### src/rtl/csr_unit_pkg.sv
// Shared definitions for the CSR unit: core FSM state codes used to time
// CSR accesses, CSR addresses, CSR operation encodings and address decode
// helpers used by the optional illegal-access trap (CSR_ILLEGAL_TRAP_EN).
package csr_unit_pkg;

    // Core FSM states in which the CSR unit reads and writes
    localparam logic [2:0] REG_FILE_READ = 3'd2;
    localparam logic [2:0] WRITE_BACK    = 3'd4;

    // CSR address map
    localparam logic [11:0] CSR_CYCLE         = 12'hC00;
    localparam logic [11:0] CSR_CYCLEH        = 12'hC80;
    localparam logic [11:0] CSR_INSTRET       = 12'hC02;
    localparam logic [11:0] CSR_INSTRETH      = 12'hC82;
    localparam logic [11:0] CSR_MCYCLE        = 12'hB00;
    localparam logic [11:0] CSR_MCYCLEH       = 12'hB80;
    localparam logic [11:0] CSR_MINSTRET      = 12'hB02;
    localparam logic [11:0] CSR_MINSTRETH     = 12'hB82;
    localparam logic [11:0] CSR_MCOUNTINHIBIT = 12'h320;
    localparam logic [11:0] CSR_MSCRATCH      = 12'h340;

    // Zicsr read-modify-write operations
    typedef enum logic [1:0] {
        CSR_OP_NONE = 2'b00,
        CSR_OP_RW   = 2'b01,
        CSR_OP_RS   = 2'b10,
        CSR_OP_RC   = 2'b11
    } csr_op_e;

    // True for the user-mode counter views that software may only read
    function automatic logic csr_is_read_only(input logic [11:0] adr);
        case (adr)
            CSR_CYCLE, CSR_CYCLEH, CSR_INSTRET, CSR_INSTRETH: return 1'b1;
            default:                                          return 1'b0;
        endcase
    endfunction

    // True for every address the unit implements
    function automatic logic csr_is_mapped(input logic [11:0] adr);
        case (adr)
            CSR_CYCLE, CSR_CYCLEH, CSR_INSTRET, CSR_INSTRETH,
            CSR_MCYCLE, CSR_MCYCLEH, CSR_MINSTRET, CSR_MINSTRETH,
            CSR_MCOUNTINHIBIT, CSR_MSCRATCH:                  return 1'b1;
            default:                                          return 1'b0;
        endcase
    endfunction

endpackage

### src/rtl/csr_unit_if.sv
// Core-to-CSR-unit connection. The core side (master) presents the decoded
// CSR instruction each cycle; the CSR unit (slave) returns the old CSR value
// and, when CSR_ILLEGAL_TRAP_EN is defined, the illegal-access flag.
interface csr_unit_if;

    logic [2:0]  state_i;
    logic        en_csr_i;
    logic [1:0]  csr_op_i;
    logic [11:0] csr_adr_i;
    logic [31:0] csr_wdata_i;
    logic        instr_retired_i;
    logic [31:0] csr_val_o;
`ifdef CSR_ILLEGAL_TRAP_EN
    logic        illegal_o;

    modport master (
        output state_i, en_csr_i, csr_op_i, csr_adr_i, csr_wdata_i, instr_retired_i,
        input  csr_val_o, illegal_o
    );

    modport slave (
        input  state_i, en_csr_i, csr_op_i, csr_adr_i, csr_wdata_i, instr_retired_i,
        output csr_val_o, illegal_o
    );
`else
    modport master (
        output state_i, en_csr_i, csr_op_i, csr_adr_i, csr_wdata_i, instr_retired_i,
        input  csr_val_o
    );

    modport slave (
        input  state_i, en_csr_i, csr_op_i, csr_adr_i, csr_wdata_i, instr_retired_i,
        output csr_val_o
    );
`endif

endinterface

### src/rtl/csr_counter.sv
// W-bit event counter built from a 32-bit low half and an optional upper
// half. The low-half wrap is held in a registered carry that the upper half
// absorbs on the next enabled increment, keeping the adder chain 32 bits
// long. A half write replaces only that half and beats its own increment.
// The value is zero-extended to 64 bits.
module csr_counter #(
    parameter int W = 64
) (
    input  logic        clk_i,
    input  logic        rst_ni,
    input  logic        i_inc,
    input  logic        i_wr_lo,
    input  logic        i_wr_hi,
    input  logic [31:0] i_wdata,
    output logic [63:0] o_value
);

    logic [31:0] r_lo;

    // Low half: a write replaces it, otherwise it counts when enabled
    always_ff @(posedge clk_i or negedge rst_ni) begin
        if (!rst_ni) begin
            r_lo <= '0;
        end else if (i_wr_lo) begin
            r_lo <= i_wdata;
        end else if (i_inc) begin
            r_lo <= r_lo + 32'd1;
        end
    end

    generate
        if (W > 32) begin : g_hi
            localparam int HW = W - 32;

            logic [HW-1:0] r_hi;
            logic          r_carry;

            // Carry is consumed on every enabled increment; a low-half write
            // cancels the wrap that would otherwise have been generated
            always_ff @(posedge clk_i or negedge rst_ni) begin
                if (!rst_ni) begin
                    r_carry <= 1'b0;
                end else if (i_inc) begin
                    r_carry <= !i_wr_lo && (r_lo == '1);
                end
            end

            // Upper half: a write wins, otherwise it absorbs the pending carry
            always_ff @(posedge clk_i or negedge rst_ni) begin
                if (!rst_ni) begin
                    r_hi <= '0;
                end else if (i_wr_hi) begin
                    r_hi <= i_wdata[HW-1:0];
                end else if (i_inc && r_carry) begin
                    r_hi <= r_hi + HW'(1);
                end
            end

            assign o_value = 64'({r_hi, r_lo});
        end else begin : g_no_hi
            logic w_unused_wr_hi;

            assign w_unused_wr_hi = i_wr_hi;
            assign o_value        = 64'(r_lo);
        end
    endgenerate

endmodule

### src/rtl/csr_unit.sv
// CSR unit beside the register file: cycle/instret counters with machine
// write aliases, mcountinhibit and mscratch. The old CSR value is latched
// in REG_FILE_READ and the read-modify-write result is committed in
// WRITE_BACK. Optional feature macro: CSR_ILLEGAL_TRAP_EN adds illegal_o
// and suppresses the write phase of an illegal access.
module csr_unit
    import csr_unit_pkg::*;
#(
    parameter int CNT_W      = 64,
    parameter bit SCRATCH_EN = 1'b1
) (
    input  logic       clk_i,
    input  logic       rst_ni,
    csr_unit_if.slave  bus
);

    csr_op_e     w_op;
    logic        w_read_en;
    logic        w_write_req;
    logic        w_write_en;
    logic        w_illegal_block;
    logic [31:0] w_rdata;
    logic [31:0] w_new_val;
    logic [31:0] w_mscratch;
    logic [63:0] w_cycle;
    logic [63:0] w_instret;
    logic        w_cyc_wr_lo;
    logic        w_cyc_wr_hi;
    logic        w_ins_wr_lo;
    logic        w_ins_wr_hi;
    logic        r_cy;
    logic        r_ir;
    logic [31:0] r_csr_val;

    assign w_op      = csr_op_e'(bus.csr_op_i);
    assign w_read_en = bus.en_csr_i && (bus.state_i == REG_FILE_READ);

    // Set/clear with a zero mask is a pure read and never writes
    assign w_write_req = bus.en_csr_i && (bus.state_i == WRITE_BACK) && (w_op != CSR_OP_NONE)
                         && !(((w_op == CSR_OP_RS) || (w_op == CSR_OP_RC)) && (bus.csr_wdata_i == '0));

`ifdef CSR_ILLEGAL_TRAP_EN
    logic r_illegal;

    // Illegal flag is re-evaluated at every read edge and blocks that instruction's write
    always_ff @(posedge clk_i or negedge rst_ni) begin
        if (!rst_ni) begin
            r_illegal <= 1'b0;
        end else if (w_read_en) begin
            r_illegal <= !csr_is_mapped(bus.csr_adr_i)
                         || (csr_is_read_only(bus.csr_adr_i)
                             && ((w_op == CSR_OP_RW)
                                 || (((w_op == CSR_OP_RS) || (w_op == CSR_OP_RC))
                                     && (bus.csr_wdata_i != '0))));
        end
    end

    assign w_illegal_block = r_illegal;
    assign bus.illegal_o   = r_illegal;
`else
    assign w_illegal_block = 1'b0;
`endif

    assign w_write_en = w_write_req && !w_illegal_block;

    // Read-modify-write result, always based on the value latched at the read edge
    always_comb begin
        w_new_val = bus.csr_wdata_i;
        case (w_op)
            CSR_OP_RS: w_new_val = r_csr_val | bus.csr_wdata_i;
            CSR_OP_RC: w_new_val = r_csr_val & ~bus.csr_wdata_i;
            default:   w_new_val = bus.csr_wdata_i;
        endcase
    end

    // Read mux; unmapped addresses read as zero
    always_comb begin
        w_rdata = '0;
        case (bus.csr_adr_i)
            CSR_CYCLE,    CSR_MCYCLE:    w_rdata = w_cycle[31:0];
            CSR_CYCLEH,   CSR_MCYCLEH:   w_rdata = w_cycle[63:32];
            CSR_INSTRET,  CSR_MINSTRET:  w_rdata = w_instret[31:0];
            CSR_INSTRETH, CSR_MINSTRETH: w_rdata = w_instret[63:32];
            CSR_MCOUNTINHIBIT:           w_rdata = {29'd0, r_ir, 1'b0, r_cy};
            CSR_MSCRATCH:                w_rdata = w_mscratch;
            default:                     w_rdata = '0;
        endcase
    end

    // Only the machine aliases are writable; user views fall through and are dropped
    assign w_cyc_wr_lo = w_write_en && (bus.csr_adr_i == CSR_MCYCLE);
    assign w_cyc_wr_hi = w_write_en && (bus.csr_adr_i == CSR_MCYCLEH);
    assign w_ins_wr_lo = w_write_en && (bus.csr_adr_i == CSR_MINSTRET);
    assign w_ins_wr_hi = w_write_en && (bus.csr_adr_i == CSR_MINSTRETH);

    // Old CSR value latch, held until the next CSR read
    always_ff @(posedge clk_i or negedge rst_ni) begin
        if (!rst_ni) begin
            r_csr_val <= '0;
        end else if (w_read_en) begin
            r_csr_val <= w_rdata;
        end
    end

    assign bus.csr_val_o = r_csr_val;

    // Counter inhibit bits; being registered they gate counting from the following cycle
    always_ff @(posedge clk_i or negedge rst_ni) begin
        if (!rst_ni) begin
            r_cy <= 1'b0;
            r_ir <= 1'b0;
        end else if (w_write_en && (bus.csr_adr_i == CSR_MCOUNTINHIBIT)) begin
            r_cy <= w_new_val[0];
            r_ir <= w_new_val[2];
        end
    end

    generate
        if (SCRATCH_EN) begin : g_scratch
            logic [31:0] r_mscratch;

            // Scratch register for machine-mode software
            always_ff @(posedge clk_i or negedge rst_ni) begin
                if (!rst_ni) begin
                    r_mscratch <= '0;
                end else if (w_write_en && (bus.csr_adr_i == CSR_MSCRATCH)) begin
                    r_mscratch <= w_new_val;
                end
            end

            assign w_mscratch = r_mscratch;
        end else begin : g_no_scratch
            assign w_mscratch = '0;
        end
    endgenerate

    csr_counter #(.W(CNT_W)) u_cycle (
        .clk_i   (clk_i),
        .rst_ni  (rst_ni),
        .i_inc   (!r_cy),
        .i_wr_lo (w_cyc_wr_lo),
        .i_wr_hi (w_cyc_wr_hi),
        .i_wdata (w_new_val),
        .o_value (w_cycle)
    );

    csr_counter #(.W(CNT_W)) u_instret (
        .clk_i   (clk_i),
        .rst_ni  (rst_ni),
        .i_inc   (bus.instr_retired_i && !r_ir),
        .i_wr_lo (w_ins_wr_lo),
        .i_wr_hi (w_ins_wr_hi),
        .i_wdata (w_new_val),
        .o_value (w_instret)
    );

endmodule
### src/flat_wrapper.sv
// flat-port wrapper written by rule: the top's interface ports become plain ports
module csr_unit_flat import csr_unit_pkg::*;
#(
    parameter int CNT_W      = 64,
    parameter bit SCRATCH_EN = 1'b1
)
  (clk_i, rst_ni, bus_state_i, bus_en_csr_i, bus_csr_op_i, bus_csr_adr_i, bus_csr_wdata_i, bus_instr_retired_i, bus_csr_val_o);
  csr_unit_if bus_i ();
  input  logic clk_i;
  input  logic rst_ni;
  input wire logic [$bits(bus_i.state_i)-1:0] bus_state_i;
  input wire logic [$bits(bus_i.en_csr_i)-1:0] bus_en_csr_i;
  input wire logic [$bits(bus_i.csr_op_i)-1:0] bus_csr_op_i;
  input wire logic [$bits(bus_i.csr_adr_i)-1:0] bus_csr_adr_i;
  input wire logic [$bits(bus_i.csr_wdata_i)-1:0] bus_csr_wdata_i;
  input wire logic [$bits(bus_i.instr_retired_i)-1:0] bus_instr_retired_i;
  output wire logic [$bits(bus_i.csr_val_o)-1:0] bus_csr_val_o;
  assign bus_i.state_i = bus_state_i;
  assign bus_i.en_csr_i = bus_en_csr_i;
  assign bus_i.csr_op_i = bus_csr_op_i;
  assign bus_i.csr_adr_i = bus_csr_adr_i;
  assign bus_i.csr_wdata_i = bus_csr_wdata_i;
  assign bus_i.instr_retired_i = bus_instr_retired_i;
  assign bus_csr_val_o = bus_i.csr_val_o;
  csr_unit #(.CNT_W(CNT_W), .SCRATCH_EN(SCRATCH_EN)) u_core (.clk_i(clk_i), .rst_ni(rst_ni), .bus(bus_i));
endmodule
### config.mk
export PLATFORM = ihp-sg13g2
export DESIGN_NAME = csr_unit_flat
export DESIGN_NICKNAME = d
export VERILOG_FILES = /design/src/rtl/csr_unit_pkg.sv /design/src/rtl/csr_unit_if.sv /design/src/rtl/csr_counter.sv /design/src/rtl/csr_unit.sv /design/src/flat_wrapper.sv
export SDC_FILE = /design/constraint.sdc
export NUM_CORES = 1
export LEC_CHECK = 0
export BUFFER_PORTS_ARGS = -buffer_cell sg13g2_buf_2
export CORE_ASPECT_RATIO = 0.7
export CORE_MARGIN = 20
export CORE_UTILIZATION = 41
export CTS_CLUSTER_DIAMETER = 120
export DETAILED_ROUTE_END_ITERATION = 6
export REMOVE_ABC_BUFFERS = 1
export SLEW_MARGIN = 10
export SYNTH_ARGS = -nofsm -noshare
export SYNTH_HDL_FRONTEND = slang
export SYNTH_HIERARCHICAL = 1
export SYNTH_SLANG_ARGS = --single-unit
export TNS_END_PERCENT = 20
### constraint.sdc
create_clock -name clk_i -period 3.3 [get_ports clk_i]
set_input_delay 0.66 -clock clk_i [delete_from_list [all_inputs] [get_ports clk_i]]
set_output_delay 0.66 -clock clk_i [all_outputs]
set_load 0.05 [all_outputs]
# After elaboration in Yosys (flattened, before gate mapping)
# Index checks and enable logic that the tools add are counted.
dict set report word_totals {
  ff_bits 196
  inputBits 53
  elab_cells 75
  out_inout_bits 32
}
dict set report classes {
  bitwise 3
  eq_ne 17
  muxes 10
  addsub 4
  reduce_logical 31
}
# op n
set op_table {}
lappend op_table {{two-way mux 32 bit} 8}
lappend op_table {{one-hot mux 32 bit (6 select lines)} 1}
lappend op_table {{adder 32 x 1 -> 32 bit (second input constant)} 4}
lappend op_table {{equality test 12 bit (second input constant)} 8}
lappend op_table {{equality test 32 bit (second input constant)} 2}
lappend op_table {{one-hot mux 32 bit (2 select lines)} 1}
lappend op_table {{AND 32 bit} 1}
lappend op_table {{zero test 32 bit} 1}
lappend op_table {{inverter 32 bit} 1}
lappend op_table {{bitwise OR 32 bit} 1}
lappend op_table {{equality test 12 x 10 -> 1 bit (second input constant)} 2}
lappend op_table {{logical AND 1 bit} 16}
lappend op_table {{nonzero test 2 bit} 4}
lappend op_table {{OR reduction 2 bit} 4}
lappend op_table {{zero test 1 bit} 5}
lappend op_table {{equality test 2 bit (second input constant)} 2}
lappend op_table {{equality test 3 x 2 -> 1 bit (second input constant)} 1}
lappend op_table {{equality test 3 bit (second input constant)} 1}
lappend op_table {{inequality test 2 bit (second input constant)} 1}
lappend op_table {{logical OR 1 bit} 1}

# Depth between registers and ports, before layout
# Gate-level depths: netlist (run 1).
dict set report logic_depth {
  ltp_word 8
  mapped_depth 10
  ltp_nobuf 8
}

# Cells and area by module
# The synthesis (run 1) kept the hierarchy.
# mod seq_area_each_um2 cells_per_inst area_per_inst_um2 n_inst
set modules_own_cells {}
lappend modules_own_cells {csr_counter 3184.3 399 6493.7 2}
lappend modules_own_cells {csr_unit 3233.3 383 7397.8 1}

# Least setup slack after synthesis (run 1)
# OpenSTA, ideal clock, no wires.
dict set report synth_timing {
  kind {input -> register}
  from {in bus_instr_retired_i}
  to {reg u_core.u_instret.r_lo[17]}
  n_path_buf 1
  path_slack_ps 1307
  setup_ps 128
  stages 7
  arrival_time_ps 1865
  t_required_ps 3172
  path_cell_list {nor2b_1 -> buf_8 -> nand4_1 -> nor4_2 -> nand4_1 -> xor2_1 -> o21ai_1}
}
dict set report synth_between {
  elab_chain_len 2
}
# element line_no
set synth_rtl {}
lappend synth_rtl {{from (decl)} flat_wrapper.sv:16} ;# input wire logic [$bits(bus_i.instr_retired_i)-1:0] bus_instr_retired_i;
lappend synth_rtl {{logical AND 1 bit} csr_unit.sv:150} ;# .i_inc (bus.instr_retired_i && !r_ir),
lappend synth_rtl {{nonzero test 2 bit (no line)} --}
lappend synth_rtl {{to (signal assigned)} csr_counter.sv:25} ;# r_lo <= i_wdata;
lappend synth_rtl {{to (signal assigned)} csr_counter.sv:27} ;# r_lo <= r_lo + 32'd1;
lappend synth_rtl {{to (decl)} csr_counter.sv:18} ;# logic [31:0] r_lo;
# No other way between the ends.
# A chain may end at the register's enable or synchronous reset.

# Worst setup path after layout (run 1)
dict set report layout_timing {
  from {in bus_csr_adr_i[10]}
  to {reg u_core.u_cycle.g_hi.r_hi[24]}
}
dict set report layout_between {
  elab_chain_len 3
  elab_cells_between_ends 4
  cone_classes {eq/ne: 1; mux: 1; reduce/logical: 2}
}
# element line_no
set layout_rtl {}
lappend layout_rtl {{from (decl)} flat_wrapper.sv:14} ;# input wire logic [$bits(bus_i.csr_adr_i)-1:0] bus_csr_adr_i;
lappend layout_rtl {{equality test 12 bit (*)} csr_unit.sv:92} ;# assign w_cyc_wr_hi = w_write_en && (bus.csr_adr_i == CSR_MCYCLEH);
lappend layout_rtl {{logical AND 1 bit (*)} csr_unit.sv:92}
lappend layout_rtl {{net u_core.w_cyc_wr_hi} csr_unit.sv:28} ;# logic w_cyc_wr_hi;
lappend layout_rtl {{two-way mux 32 bit or nonzero test 2 bit (tied branches)} --}
lappend layout_rtl {{to (signal assigned)} csr_counter.sv:53} ;# r_hi <= i_wdata[HW-1:0];
lappend layout_rtl {{to (signal assigned)} csr_counter.sv:55} ;# r_hi <= r_hi + HW'(1);
lappend layout_rtl {{to (decl)} csr_counter.sv:35} ;# logic [HW-1:0] r_hi;
# Mark *: on every way through the listed nets, which the timed path passes. The rest lies on a longest branch.

==> results of run 1 <==
-- worst max-delay path, stage by stage --
cell,delay (ps)
buf_2,60
nand3b_1,160
nor3_1,120
nand4_1,310
a21o_1,230
nor3_1,450
buf_1,320
buf_1,250
nand2_1,100
o21ai_1,60
-- power by group --
group / switching, mW / total (mW) / internal (mW)
registers: 0.109 / 3.47 / 3.36
clock network: 0.765 / 2.21 / 1.44
logic: 0.362 / 0.558 / 0.195
-- cell families after synthesis --
logic type	synth area share, %
multiplexers	9.36
buffers and inverters	4.06
flip-flops	47.1
AND/OR/NAND/NOR	19.0
XOR/XNOR	8.69
AO/OA/AOI/OAI	11.8
-- area by class of cell --
cell class,count,share of cell area [%]
inverter,29,0.687
clock inverter,4,0.0947
clock buffer,49,6.55
sequential,196,41.8
multi-input combinational,882,43.3
timing repair buffer,217,7.56
-- Yosys cell counts, types with 32 or more instances --
cell type	number
mux2_1	38
a22oi_1	36
o21ai_1	123
mux4_1	32
nand4_1	58
xor2_1	84
buf_1	64
nor2_1	49
dfrbpq_1	196
nand3_1	45
xnor2_1	38
a21oi_1	98
nand2_1	169
-- stage by stage --
step | cell area [um2] | hold WS [ps]
5_1_grt | 23000 | 323
6_report | 23000 | 314
2_1_floorplan | 19700 | 288
4_1_cts | 23000 | 316
3_3_place_gp | 21500 | 300
3_5_place_dp | 21500 | 308
-- layout by cell type, fill, tap and decap left out --
cell type / count
mux4_1: 32
nand3_1: 45
buf_1: 128
nor2b_1: 9
nor3_1: 23
and3_1: 9
nand2_1: 169
nand4_1: 58
inv_1: 33
nand2b_1: 8
buf_8: 33
a21o_1: 1
buf_2: 89
mux2_1: 38
or4_1: 5
nor2_1: 49
dfrbpq_1: 196
and2_1: 24
xor2_1: 84
nand3b_1: 3
nor4_1: 13
buf_16: 16
nand2_2: 1
xnor2_1: 38
a21oi_1: 98
nor4_2: 9
nor3_2: 1
o21ai_1: 123
and4_1: 4
or2_1: 2
a22oi_1: 36
-- registers in the layout (all words and copies together) (netlist names), 32 cells and up --
| register | flops |
|---|---|
| u_core/bus.csr_val_o | 32 |
| u_core/u_cycle/g_hi.r_hi | 32 |
| u_core/u_instret/r_lo | 32 |
| u_core/g_scratch.r_mscratch | 32 |
| u_core/u_cycle/r_lo | 32 |
| u_core/u_instret/g_hi.r_hi | 32 |
-- worst max-delay path by stage --
stage                                               endpoint  slack (ps)  cells after the start
finish              u_core/u_cycle/g_hi.r_hi[24]$_DFFE_PN0P_         820                     10
global route        u_core/u_cycle/g_hi.r_hi[22]$_DFFE_PN0P_         760                     10
CTS                 u_core/u_cycle/g_hi.r_hi[22]$_DFFE_PN0P_        1000                     10
detailed placement  u_core/u_cycle/g_hi.r_hi[22]$_DFFE_PN0P_         600                     10
global placement    u_core/u_cycle/g_hi.r_hi[24]$_DFFE_PN0P_         660                     10
floorplan           u_core/u_cycle/g_hi.r_hi[31]$_DFFE_PN0P_        -370                      7
-- metal layers --
layer   vias up  global-route usage, %  wire (um)
Metal1     4790                      -          -
Metal2     4549                   18.9      21600
Metal3      214                   17.5      25700
Metal4        6                 0.0434       1190
Metal5        -                      0         71
==> summary.md, run 1 <==
| Metric | Value |
|---|---|
| Outcome | complete, but fails checks |
| Failing checks | max-fanout violations |
| Setup violators final | 0 |
| Worst min path class | flop to flop |
| Max-cap violations | 0 |
| Main area contributors after synthesis | dfrbpq_1 47%, nand2_1 6.0%, mux4_1 6.0%, xor2_1 6.0%, o21ai_1 5.5% |
| Critical Path RT | 3540 ps |
| Hold_sp | u_core/bus.csr_val_o[18]$_DFFE_PN0P_ |
| Yosys warnings | 6 |
| Setup_tns | 0 ps |
| IO Pins | 85 |
| Yosys top cell area share | 47.1% |
| Die H | 227 um |
| Part of the cycle the worst path needs | 75.0% |
| Synthesized instance count | 1181 |
| Initial antenna violation count | 0 |
| Final min period | 2480 ps |
| Crit Path Category | input pin to flop |
| Setup crit start | bus_csr_adr_i[10] |
| Clock transition at the registers of the reported paths | 30 ps |
| # H-tree levels | 5 |
| Postcts setup bufs | 0 |
| WHS Path Cells | 2 |
| DRT Pass-1 Iters | 5 |
| Syn_area_per_cell | 17.3 um2 |
| Vias | 9559 |
| Area growth syn-to-layout | 12.7% |
| Max clock buf depth | 3 |
| Initial Util | 42.3% |
| CTS Sinks | 196 |
| Slew Limit Headroom | 64.3% |
| Least-Margin Pin Slew | 896 ps |
| Worst-Skew Late Latency | 380 ps |
| Final HPWL from detailed placement | 38.1 mm |
| R2r setup slk | 1180 ps |
| Vias/cell | 6.94 |
| Fin worst setup slack | 823 ps |
| Share of cells above drive strength 1 | 10.8% |
| Routed WL per cell | 35.3 um |
| Setup crit end kind | flop |
| RSZ-0062 raised after global routing | false |
| CP Data Arrival Time | 2720 ps |
| Post-synth cell types | 32 |
| Flops & latches, synth | 196 |
| Tapcells | 0 |
| CP Launch Type | input pin |
| Antenna Violating Nets Remaining | 0 |
| Die Footprint | 69400 um2 |
| Pin count of the biggest net entering global routing | 17 |
| Max-fanout violation count | 1 |
| GPL Wtd Cong | 0.519 |
| Fin. max-slew vios | 0 |
| CTS buffer count | 49 |
| Leading area contributor after synthesis | dfrbpq_1 |
| R2R Path Start | u_core/u_instret/g_hi.r_hi[16]$_DFFE_PN0P_ |
| Sequential share of the synthesized area | 47.1% |
| DRC | 0 |
| GRT overflow | 0 |
| Die width | 307 um |
| CTS Root Cell | buf_8 |
| Commonest register cell after synthesis | dfrbpq_1 |
| Worst VDD drop | 5340 uV |
| Final Skew | 7.92 ps |
| 1st-iter DRT viols | 477 |
| Post-layout util | 47.6% |
| Hold Crit Endpoint | u_core/bus.csr_val_o[18]$_DFFE_PN0P_ |
| Hold-fix buffers, CTS | 0 |
| Layout net count | 1428 |
| Setup WS pre-CTS | 601 ps |
| Ant diodes | 0 |
| Total Routed Length | 48.6 mm |
| First-pass GRT wire length | 72.4 mm |
| CTS resizes | 0 |
| Fillcell total | 2775 |
| FMAX | 0.404 GHz |
| Power, Total | 6.23 mW |
| CTS tree | built |
| FF-to-FF End | u_core/u_instret/g_hi.r_hi[30]$_DFFE_PN0P_ |
| LEAKAGE | 1700 nW |
| I/O Buffers | 84 |
| FF-to-FF path depth | 5 |
| Core area | 48200 um2 |
| Fin cells | 1377 |
| Placement Rows | 48 |
| Vias in the first global route | 9752 |
| Synthesized area | 20400 um2 |
| Placed insts | 1324 |
| Final Hold Vio Count | 0 |
| Power per Cell Area | 271 nW/um2 |
| All-Layer GR Usage | 9.10% |
| CP Max Fanout | 8 |
| Sequential cell area | 9600 um2 |
| Area taken by multi-input logic gates | 9960 um2 |
(Power assumes the default switching activity.)
==> run 2, diff against run 1 <==
==> constraint.sdc (replaced) <==
create_clock -name clk_i -period 2.5 [get_ports clk_i]
set_input_delay 0.5 -clock clk_i [delete_from_list [all_inputs] [get_ports clk_i]]
set_output_delay 0.5 -clock clk_i [all_outputs]
set_load 0.05 [all_outputs]
==> run 2 against run 1 <==
  * The run still ends with max-fanout violations unresolved
  * Hold slack got worse by 2.3 ps
  * Largest cell class unchanged
  * Highest routed layer unchanged
  * Utilization up 0.55 points
  * Sequential share of layout area fell by 0.48 points
  * Non-clock buffer count rose by 21
  * Design area up 1.2%
  * Clock power up 31%
  * Count of clock-buffer cells in the layout is the same
  * Wire length up 0.13%
  * Total power up 32%
  * Via count down 0.13%
==> summary.md, run 2 (synthesized netlist as in run 1, its figures left out) <==
| Metric | Value |
|---|---|
| Sequential share of power | 55.7% (about the same) |
| First-pass GRT wire length | 72.5 mm (+0.15%) |
| CTS resizes | 0 (unchanged) |
| Setup violators final | 0 (unchanged) |
| CP Launch Type | input pin |
| Max clock buf depth | 3 (unchanged) |
| Fin cells | 1398 (+1.5%) |
| Part of the cycle the worst path needs | 88.0% |
| GPL Wtd Cong | 0.521 (+0.50%) |
| DRT Pass-1 Iters | 4 (-1) |
| Setup crit end kind | flop |
| Placed insts | 1345 (+1.6%) |
| CTS tree | built |
| Clock transition at the registers of the reported paths | 30 ps (about the same) |
| FF-to-FF path depth | 9 (+4) |
| Max-fanout violation count | 1 (unchanged) |
| Int Pwr | 6.60 mW (+32%) |
| Initial antenna violation count | 0 (unchanged) |
| FMAX | 0.455 GHz |
| Pin count of the biggest net entering global routing | 17 (unchanged) |
| Hold WS | 312 ps (-2.26 ps) |
| Slew Limit Headroom | 72.3% (+8.0 points) |
| Critical Path RT | 2740 ps (-800 ps) |
| Share of cells above drive strength 1 | 11.8% (+0.98 points) |
| CTS buffer count | 49 (unchanged) |
| R2R Path Start | u_core/r_cy$_DFFE_PN0P_ |
| Final Skew | 4.92 ps (-3.00 ps) |
| 1st-iter DRT viols | 444 (-6.9%) |
| Clk pwr share | 35.4% (about the same) |
| Worst-Skew Late Latency | 380 ps (about the same) |
| All-Layer GR Usage | 9.13% (+0.026 points) |
| R2r setup slk | 420 ps (-760 ps) |
| Outcome | complete, but fails checks |
| # H-tree levels | 5 (unchanged) |
| Max-cap violations | 0 (unchanged) |
| CP Data Arrival Time | 2440 ps (-280 ps) |
| Net Sw Power | 1.61 mW (+30%) |
| FF-to-FF End | u_core/u_cycle/g_hi.r_hi[14]$_DFFE_PN0P_ |
| Total Routed Length | 48.7 mm (+0.13%) |
| Worst VDD drop | 5310 uV (-0.61%) |
| Routed WL per cell | 34.8 um (-1.4%) |
| Most common cell after layout, fill and taps aside | dfrbpq_1 |
| Area growth syn-to-layout | 14.0% |
| Initial Util | 42.3% (unchanged) |
| I/O Buffers | 84 (unchanged) |
| Placement Rows | 48 (unchanged) |
| RSZ-0062 raised after global routing | false |
| Least-Margin Pin Slew | 695 ps (-201 ps) |
| Setup_tns | 0 ps (unchanged) |
| Die H | 227 um (unchanged) |
| Die width | 307 um (unchanged) |
| Most frequent cells in the layout | 196 x dfrbpq_1, 169 x nand2_1, 133 x buf_1 |
| Comb power frac | 9.0% (about the same) |
| Post-layout util | 48.2% (+0.55 points) |
| CTS Sinks | 196 (unchanged) |
| GRT overflow | 0 (unchanged) |
| DRC | 0 (unchanged) |
| LEAKAGE | 1690 nW (-0.61%) |
| Crit Path Category | input pin to flop |
| Vias in the first global route | 9869 (+1.2%) |
| Postcts setup bufs | 0 (unchanged) |
| Hold-fix buffers, CTS | 0 (unchanged) |
| Layout net count | 1449 (+1.5%) |
| CTS Root Cell | buf_8 |
| CP Max Fanout | 8 (unchanged) |
| Die Footprint | 69400 um2 (unchanged) |
| Worst min path class | flop to flop |
| IO Pins | 85 (unchanged) |
| Ant diodes | 0 (unchanged) |
| Final Hold Vio Count | 0 (unchanged) |
| Fin. max-slew vios | 0 (unchanged) |
| Hold Crit Endpoint | u_core/bus.csr_val_o[4]$_DFFE_PN0P_ |
| Tapcells | 0 (unchanged) |
| Vias | 9547 (-0.13%) |
| Antenna Violating Nets Remaining | 0 (unchanged) |
| WHS Path Cells | 2 (unchanged) |
| Final min period | 2200 ps |
| Final HPWL from detailed placement | 38.5 mm (+1.0%) |
| Core area | 48200 um2 (unchanged) |
| Setup crit start | bus_csr_adr_i[10] |
| Vias/cell | 6.83 (-1.6%) |
| Hold_sp | u_core/bus.csr_val_o[4]$_DFFE_PN0P_ |
| Failing checks | max-fanout violations |
| Power per Cell Area | 353 nW/um2 (+30%) |
| Sw frac | 19.6% (-0.19 points) |
[run 2: cell type report]
| type | count | area (um2) |
|---|---|---|
| Inverter | 29 | 158 |
| Clock inverter | 4 | 21.8 |
| Fill cell | 2739 | 25000 |
| Sequential cell | 196 | 9600 |
| Timing Repair Buffer | 238 | 2000 |
| Multi-Input combinational cell | 882 | 9960 |
| Clock buffer | 49 | 1500 |
[run 2: critical path, cell delays in order]
cell and delay, ps:
buf_2 60, nand3b_1 160, nor3_1 120, nand4_1 250, a21o_1 200, nor3_1 460
buf_1 280, buf_1 230, nand2_1 110, o21ai_1 60
[run 2: stage by stage]
| stage | power (mW) | cell area (um2) | setup WS, ps |
|---|---|---|---|
| 2_1_floorplan | 5.00 | 19700 | -1010 |
| 3_3_place_gp | 5.34 | 21700 | 42.1 |
| 3_5_place_dp | 5.34 | 21700 | -20.8 |
| 4_1_cts | 8.22 | 23200 | 329 |
| 5_1_grt | 8.43 | 23200 | 155 |
| 6_report | 8.21 | 23200 | 301 |
[run 2: layer usage]
layer	GRT usage, %	up-vias	wire (um)
Metal1	-	4831	-
Metal2	18.4	4550	21400
Metal3	18.0	162	26200
Metal4	0.0124	4	949
Metal5	0.0591	-	90
[run 2: worst max-delay path by stage]
stage               slack [ps]                                  endpoint
floorplan                -1010  u_core/u_cycle/g_hi.r_hi[31]$_DFFE_PN0P_
global placement            40  u_core/u_cycle/g_hi.r_hi[15]$_DFFE_PN0P_
detailed placement         -20  u_core/u_cycle/g_hi.r_hi[13]$_DFFE_PN0P_
CTS                        330  u_core/u_cycle/g_hi.r_hi[13]$_DFFE_PN0P_
global route               150  u_core/u_cycle/g_hi.r_hi[13]$_DFFE_PN0P_
finish                     300  u_core/u_cycle/g_hi.r_hi[13]$_DFFE_PN0P_
[run 2: power by group through the flow]
stage	combinational [mW]	clock (mW)	sequential, mW
final	0.735	2.90	4.57
after global routing	0.794	3.04	4.59
after global placement	0.733	0	4.60
after floorplan	0.278	0	4.73
after CTS	0.740	2.91	4.57
after detailed placement	0.738	0	4.60
==> run 3, diff against run 2 <==
--- a/config.mk
+++ b/config.mk
@@ -5,7 +5,7 @@
 export SDC_FILE = /design/constraint.sdc
 export NUM_CORES = 1
 export LEC_CHECK = 0
-export BUFFER_PORTS_ARGS = -buffer_cell sg13g2_buf_2
+export BUFFER_PORTS_ARGS = -buffer_cell sg13g2_buf_4
 export CORE_ASPECT_RATIO = 0.7
 export CORE_MARGIN = 20
 export CORE_UTILIZATION = 41
==> run 3 against run 2 <==
  * The run still ends with max-fanout violations unresolved
  * Flip-flop and latch count stayed put
  * Final cell count shrank 0.14%
  * Sequential share of layout area shrank 0.64 points
  * Setup slack improved by 230 ps
  * Sequential power about the same
  * Hold slack improved by 5.8 ps
  * Largest cell class unchanged
==> summary.md, run 3 (synthesized netlist as in run 1, its figures left out) <==
| Metric | Value |
|---|---|
| Outcome | complete, but fails checks |
| Failing checks | max-fanout violations |
| Sw frac | 19.7% (+0.049 points) |
| Final HPWL from detailed placement | 38.9 mm (+1.1%) |
| Most common cell after layout, fill and taps aside | dfrbpq_1 |
| DR WL Metal3 | 26.7 mm (+1.7%) |
| Worst-Skew Late Latency | 380 ps (about the same) |
| Area taken by multi-input logic gates | 9960 um2 (unchanged) |
| Metal2 wire length | 21.5 mm (+0.53%) |
| Worst min path class | flop to flop |
| Setup crit end kind | flop |
| CP top delay family | simple AND/OR/NAND/NOR gates |
| Most frequent cells in the layout | 196 x dfrbpq_1, 169 x nand2_1, 134 x buf_1 |
| Vias | 9513 (-0.36%) |
| Sequential share of power | 55.3% (-0.4 points) |
| Fin cells | 1396 (-0.14%) |
| Clock transition at the registers of the reported paths | 30 ps (about the same) |
| Metal4 wire length | 821 um (-13%) |
| Antenna Violating Nets Remaining | 0 (unchanged) |
| Final min period | 1970 ps (-228 ps) |
| Slowest-stage cell, CP | nand4_1 |
| Max-cap violations | 0 (unchanged) |
| CTS resizes | 0 (unchanged) |
| CTS Sinks | 196 (unchanged) |
| Worst VDD drop | 6730 uV (+27%) |
| Postcts setup bufs | 0 (unchanged) |
| Area growth syn-to-layout | 15.8% |
| Slew Limit Headroom | 77.3% (+5.0 points) |
| Ant diodes | 0 (unchanged) |
| Die H | 227 um (unchanged) |
| CTS Root Cell | buf_8 |
| GRT overflow | 0 (unchanged) |
| All-Layer GR Usage | 9.14% (+0.011 points) |
| Max-fanout violation count | 1 (unchanged) |
| CP Data Arrival Time | 2210 ps (-230 ps) |
| # H-tree levels | 5 (unchanged) |
| 1st-iter DRT viols | 503 (+13%) |
| Fin. max-slew vios | 0 (unchanged) |
| IO Pins | 85 (unchanged) |
| CP bufs+invs | 3 (unchanged) |
| GPL Wtd Cong | 0.531 (+1.8%) |
| Crit path cell chain | inv_1 -> buf_1 -> nand4_1 -> nor4_2 -> buf_1 -> nand4_1 -> xor2_1 -> o21ai_1 |
| Top layer in use | Metal5 |
| Setup_tns | 0 ps (unchanged) |
| Die width | 307 um (unchanged) |
| Die Footprint | 69400 um2 (unchanged) |
| Int Pwr | 6.65 mW (+0.89%) |
| Placed insts | 1343 (-0.15%) |
| Share of cells above drive strength 1 | 11.6% (-0.20 points) |
| DRC | 0 (unchanged) |
| Setup violators final | 0 (unchanged) |
| Worst path max stage delay | 430 ps (-30 ps) |
| Power per Cell Area | 351 nW/um2 (-0.62%) |
| LEAKAGE | 1670 nW (-1.3%) |
| Crit Path Category | flop to flop |
| DRT Pass-1 Iters | 5 (+1) |
| Sequential cell area | 9600 um2 (unchanged) |
| Final Hold Vio Count | 0 (unchanged) |
| Clk pwr share | 35.1% (-0.3 points) |
| FMAX | 0.507 GHz (+12%) |
| Net Sw Power | 1.63 mW (+1.2%) |
| Power, Total | 8.29 mW (+0.95%) |
| CP Launch Type | flop |
| Max clock buf depth | 3 (unchanged) |
| CTS buffer count | 49 (unchanged) |
| Vias/cell | 6.81 (-0.21%) |
| Critical Path RT | 2740 ps (about the same) |
| Fillcell total | 2763 (+0.88%) |
| Least-Margin Pin Slew | 569 ps (-126 ps) |
| Pin count of the biggest net entering global routing | 17 (unchanged) |
| Core area | 48200 um2 (unchanged) |
| Final Skew | 11.2 ps (+6.26 ps) |
| Hold-fix buffers, CTS | 0 (unchanged) |
| I/O Buffers | 84 (unchanged) |
| Tapcells | 0 (unchanged) |
| First-pass GRT wire length | 72.5 mm (about the same) |
| Layout net count | 1447 (-0.14%) |
| RSZ-0062 raised after global routing | false |
| Placement Rows | 48 (unchanged) |
| CP Max Fanout | 7 (-1) |
| Initial antenna violation count | 0 (unchanged) |
| Part of the cycle the worst path needs | 78.8% (-9.1 points) |
| Total Routed Length | 49.0 mm (+0.75%) |
| Initial Util | 42.3% (unchanged) |
| CTS tree | built |
| Vias in the first global route | 9736 (-1.3%) |
| Routed WL per cell | 35.1 um (+0.89%) |
| Comb power frac | 9.7% (+0.7 points) |
-- run 3: changes by cell type in the layout (fill, tap and decap cells not counted), sizes merged --
cell	delta
buf	-2
-- run 3: cell type report --
type,instances,area share [%]
multi-input combinational,882,42.2
sequential,196,40.7
timing repair buffer,236,10.0
clock buffer,49,6.37
inverter,29,0.668
clock inverter,4,0.0922
-- run 3: worst min-delay path, stage by stage (launching register included) --
cell	delay, ps
dfrbpq_1	190
nor2_1	60
a21oi_1	30
-- run 3: routing by layer --
metal	track usage (%)	vias up
Metal4	0.0930	4
Metal1	-	4826
Metal3	18.1	163
Metal5	0	-
Metal2	18.2	4520
-- run 3: path summary, 6_finish.rpt --
check	start	to	slack [ps]	depth (start not counted)
max reg2reg	u_core/r_cy$_DFFE_PN0P_	u_core/u_cycle/r_lo[17]$_DFFE_PN0P_	530	8
min in group asynchronous	rst_ni	u_core/u_cycle/r_lo[10]$_DFFE_PN0P_	510	2
min reg2reg	u_core/bus.csr_val_o[0]$_DFFE_PN0P_	u_core/bus.csr_val_o[0]$_DFFE_PN0P_	320	2
max	u_core/r_cy$_DFFE_PN0P_	u_core/u_cycle/r_lo[17]$_DFFE_PN0P_	530	8
min	u_core/bus.csr_val_o[0]$_DFFE_PN0P_	u_core/bus.csr_val_o[0]$_DFFE_PN0P_	320	2
max in group asynchronous	rst_ni	u_core/bus.csr_val_o[13]$_DFFE_PN0P_	1430	4
-- run 3: power by group through the flow --
stage               Combinational (mW)  Sequential (mW)  Clock [mW]
floorplan                        0.278             4.73           0
global placement                 0.795             4.61           0
detailed placement               0.804             4.61           0
CTS                              0.806             4.58        2.92
global route                     0.865             4.60        3.05
finish                           0.801             4.58        2.91
-- run 3: metrics by stage --
stage	area, um2	utilization [%]	setup slack (ps)	hold slack [ps]
after global placement	22100	45.8	239	308
final	23600	48.9	529	317
after CTS	23600	48.9	499	318
after detailed placement	22100	45.8	212	309
after global routing	23600	48.9	338	326
after floorplan	19700	-	-1010	288
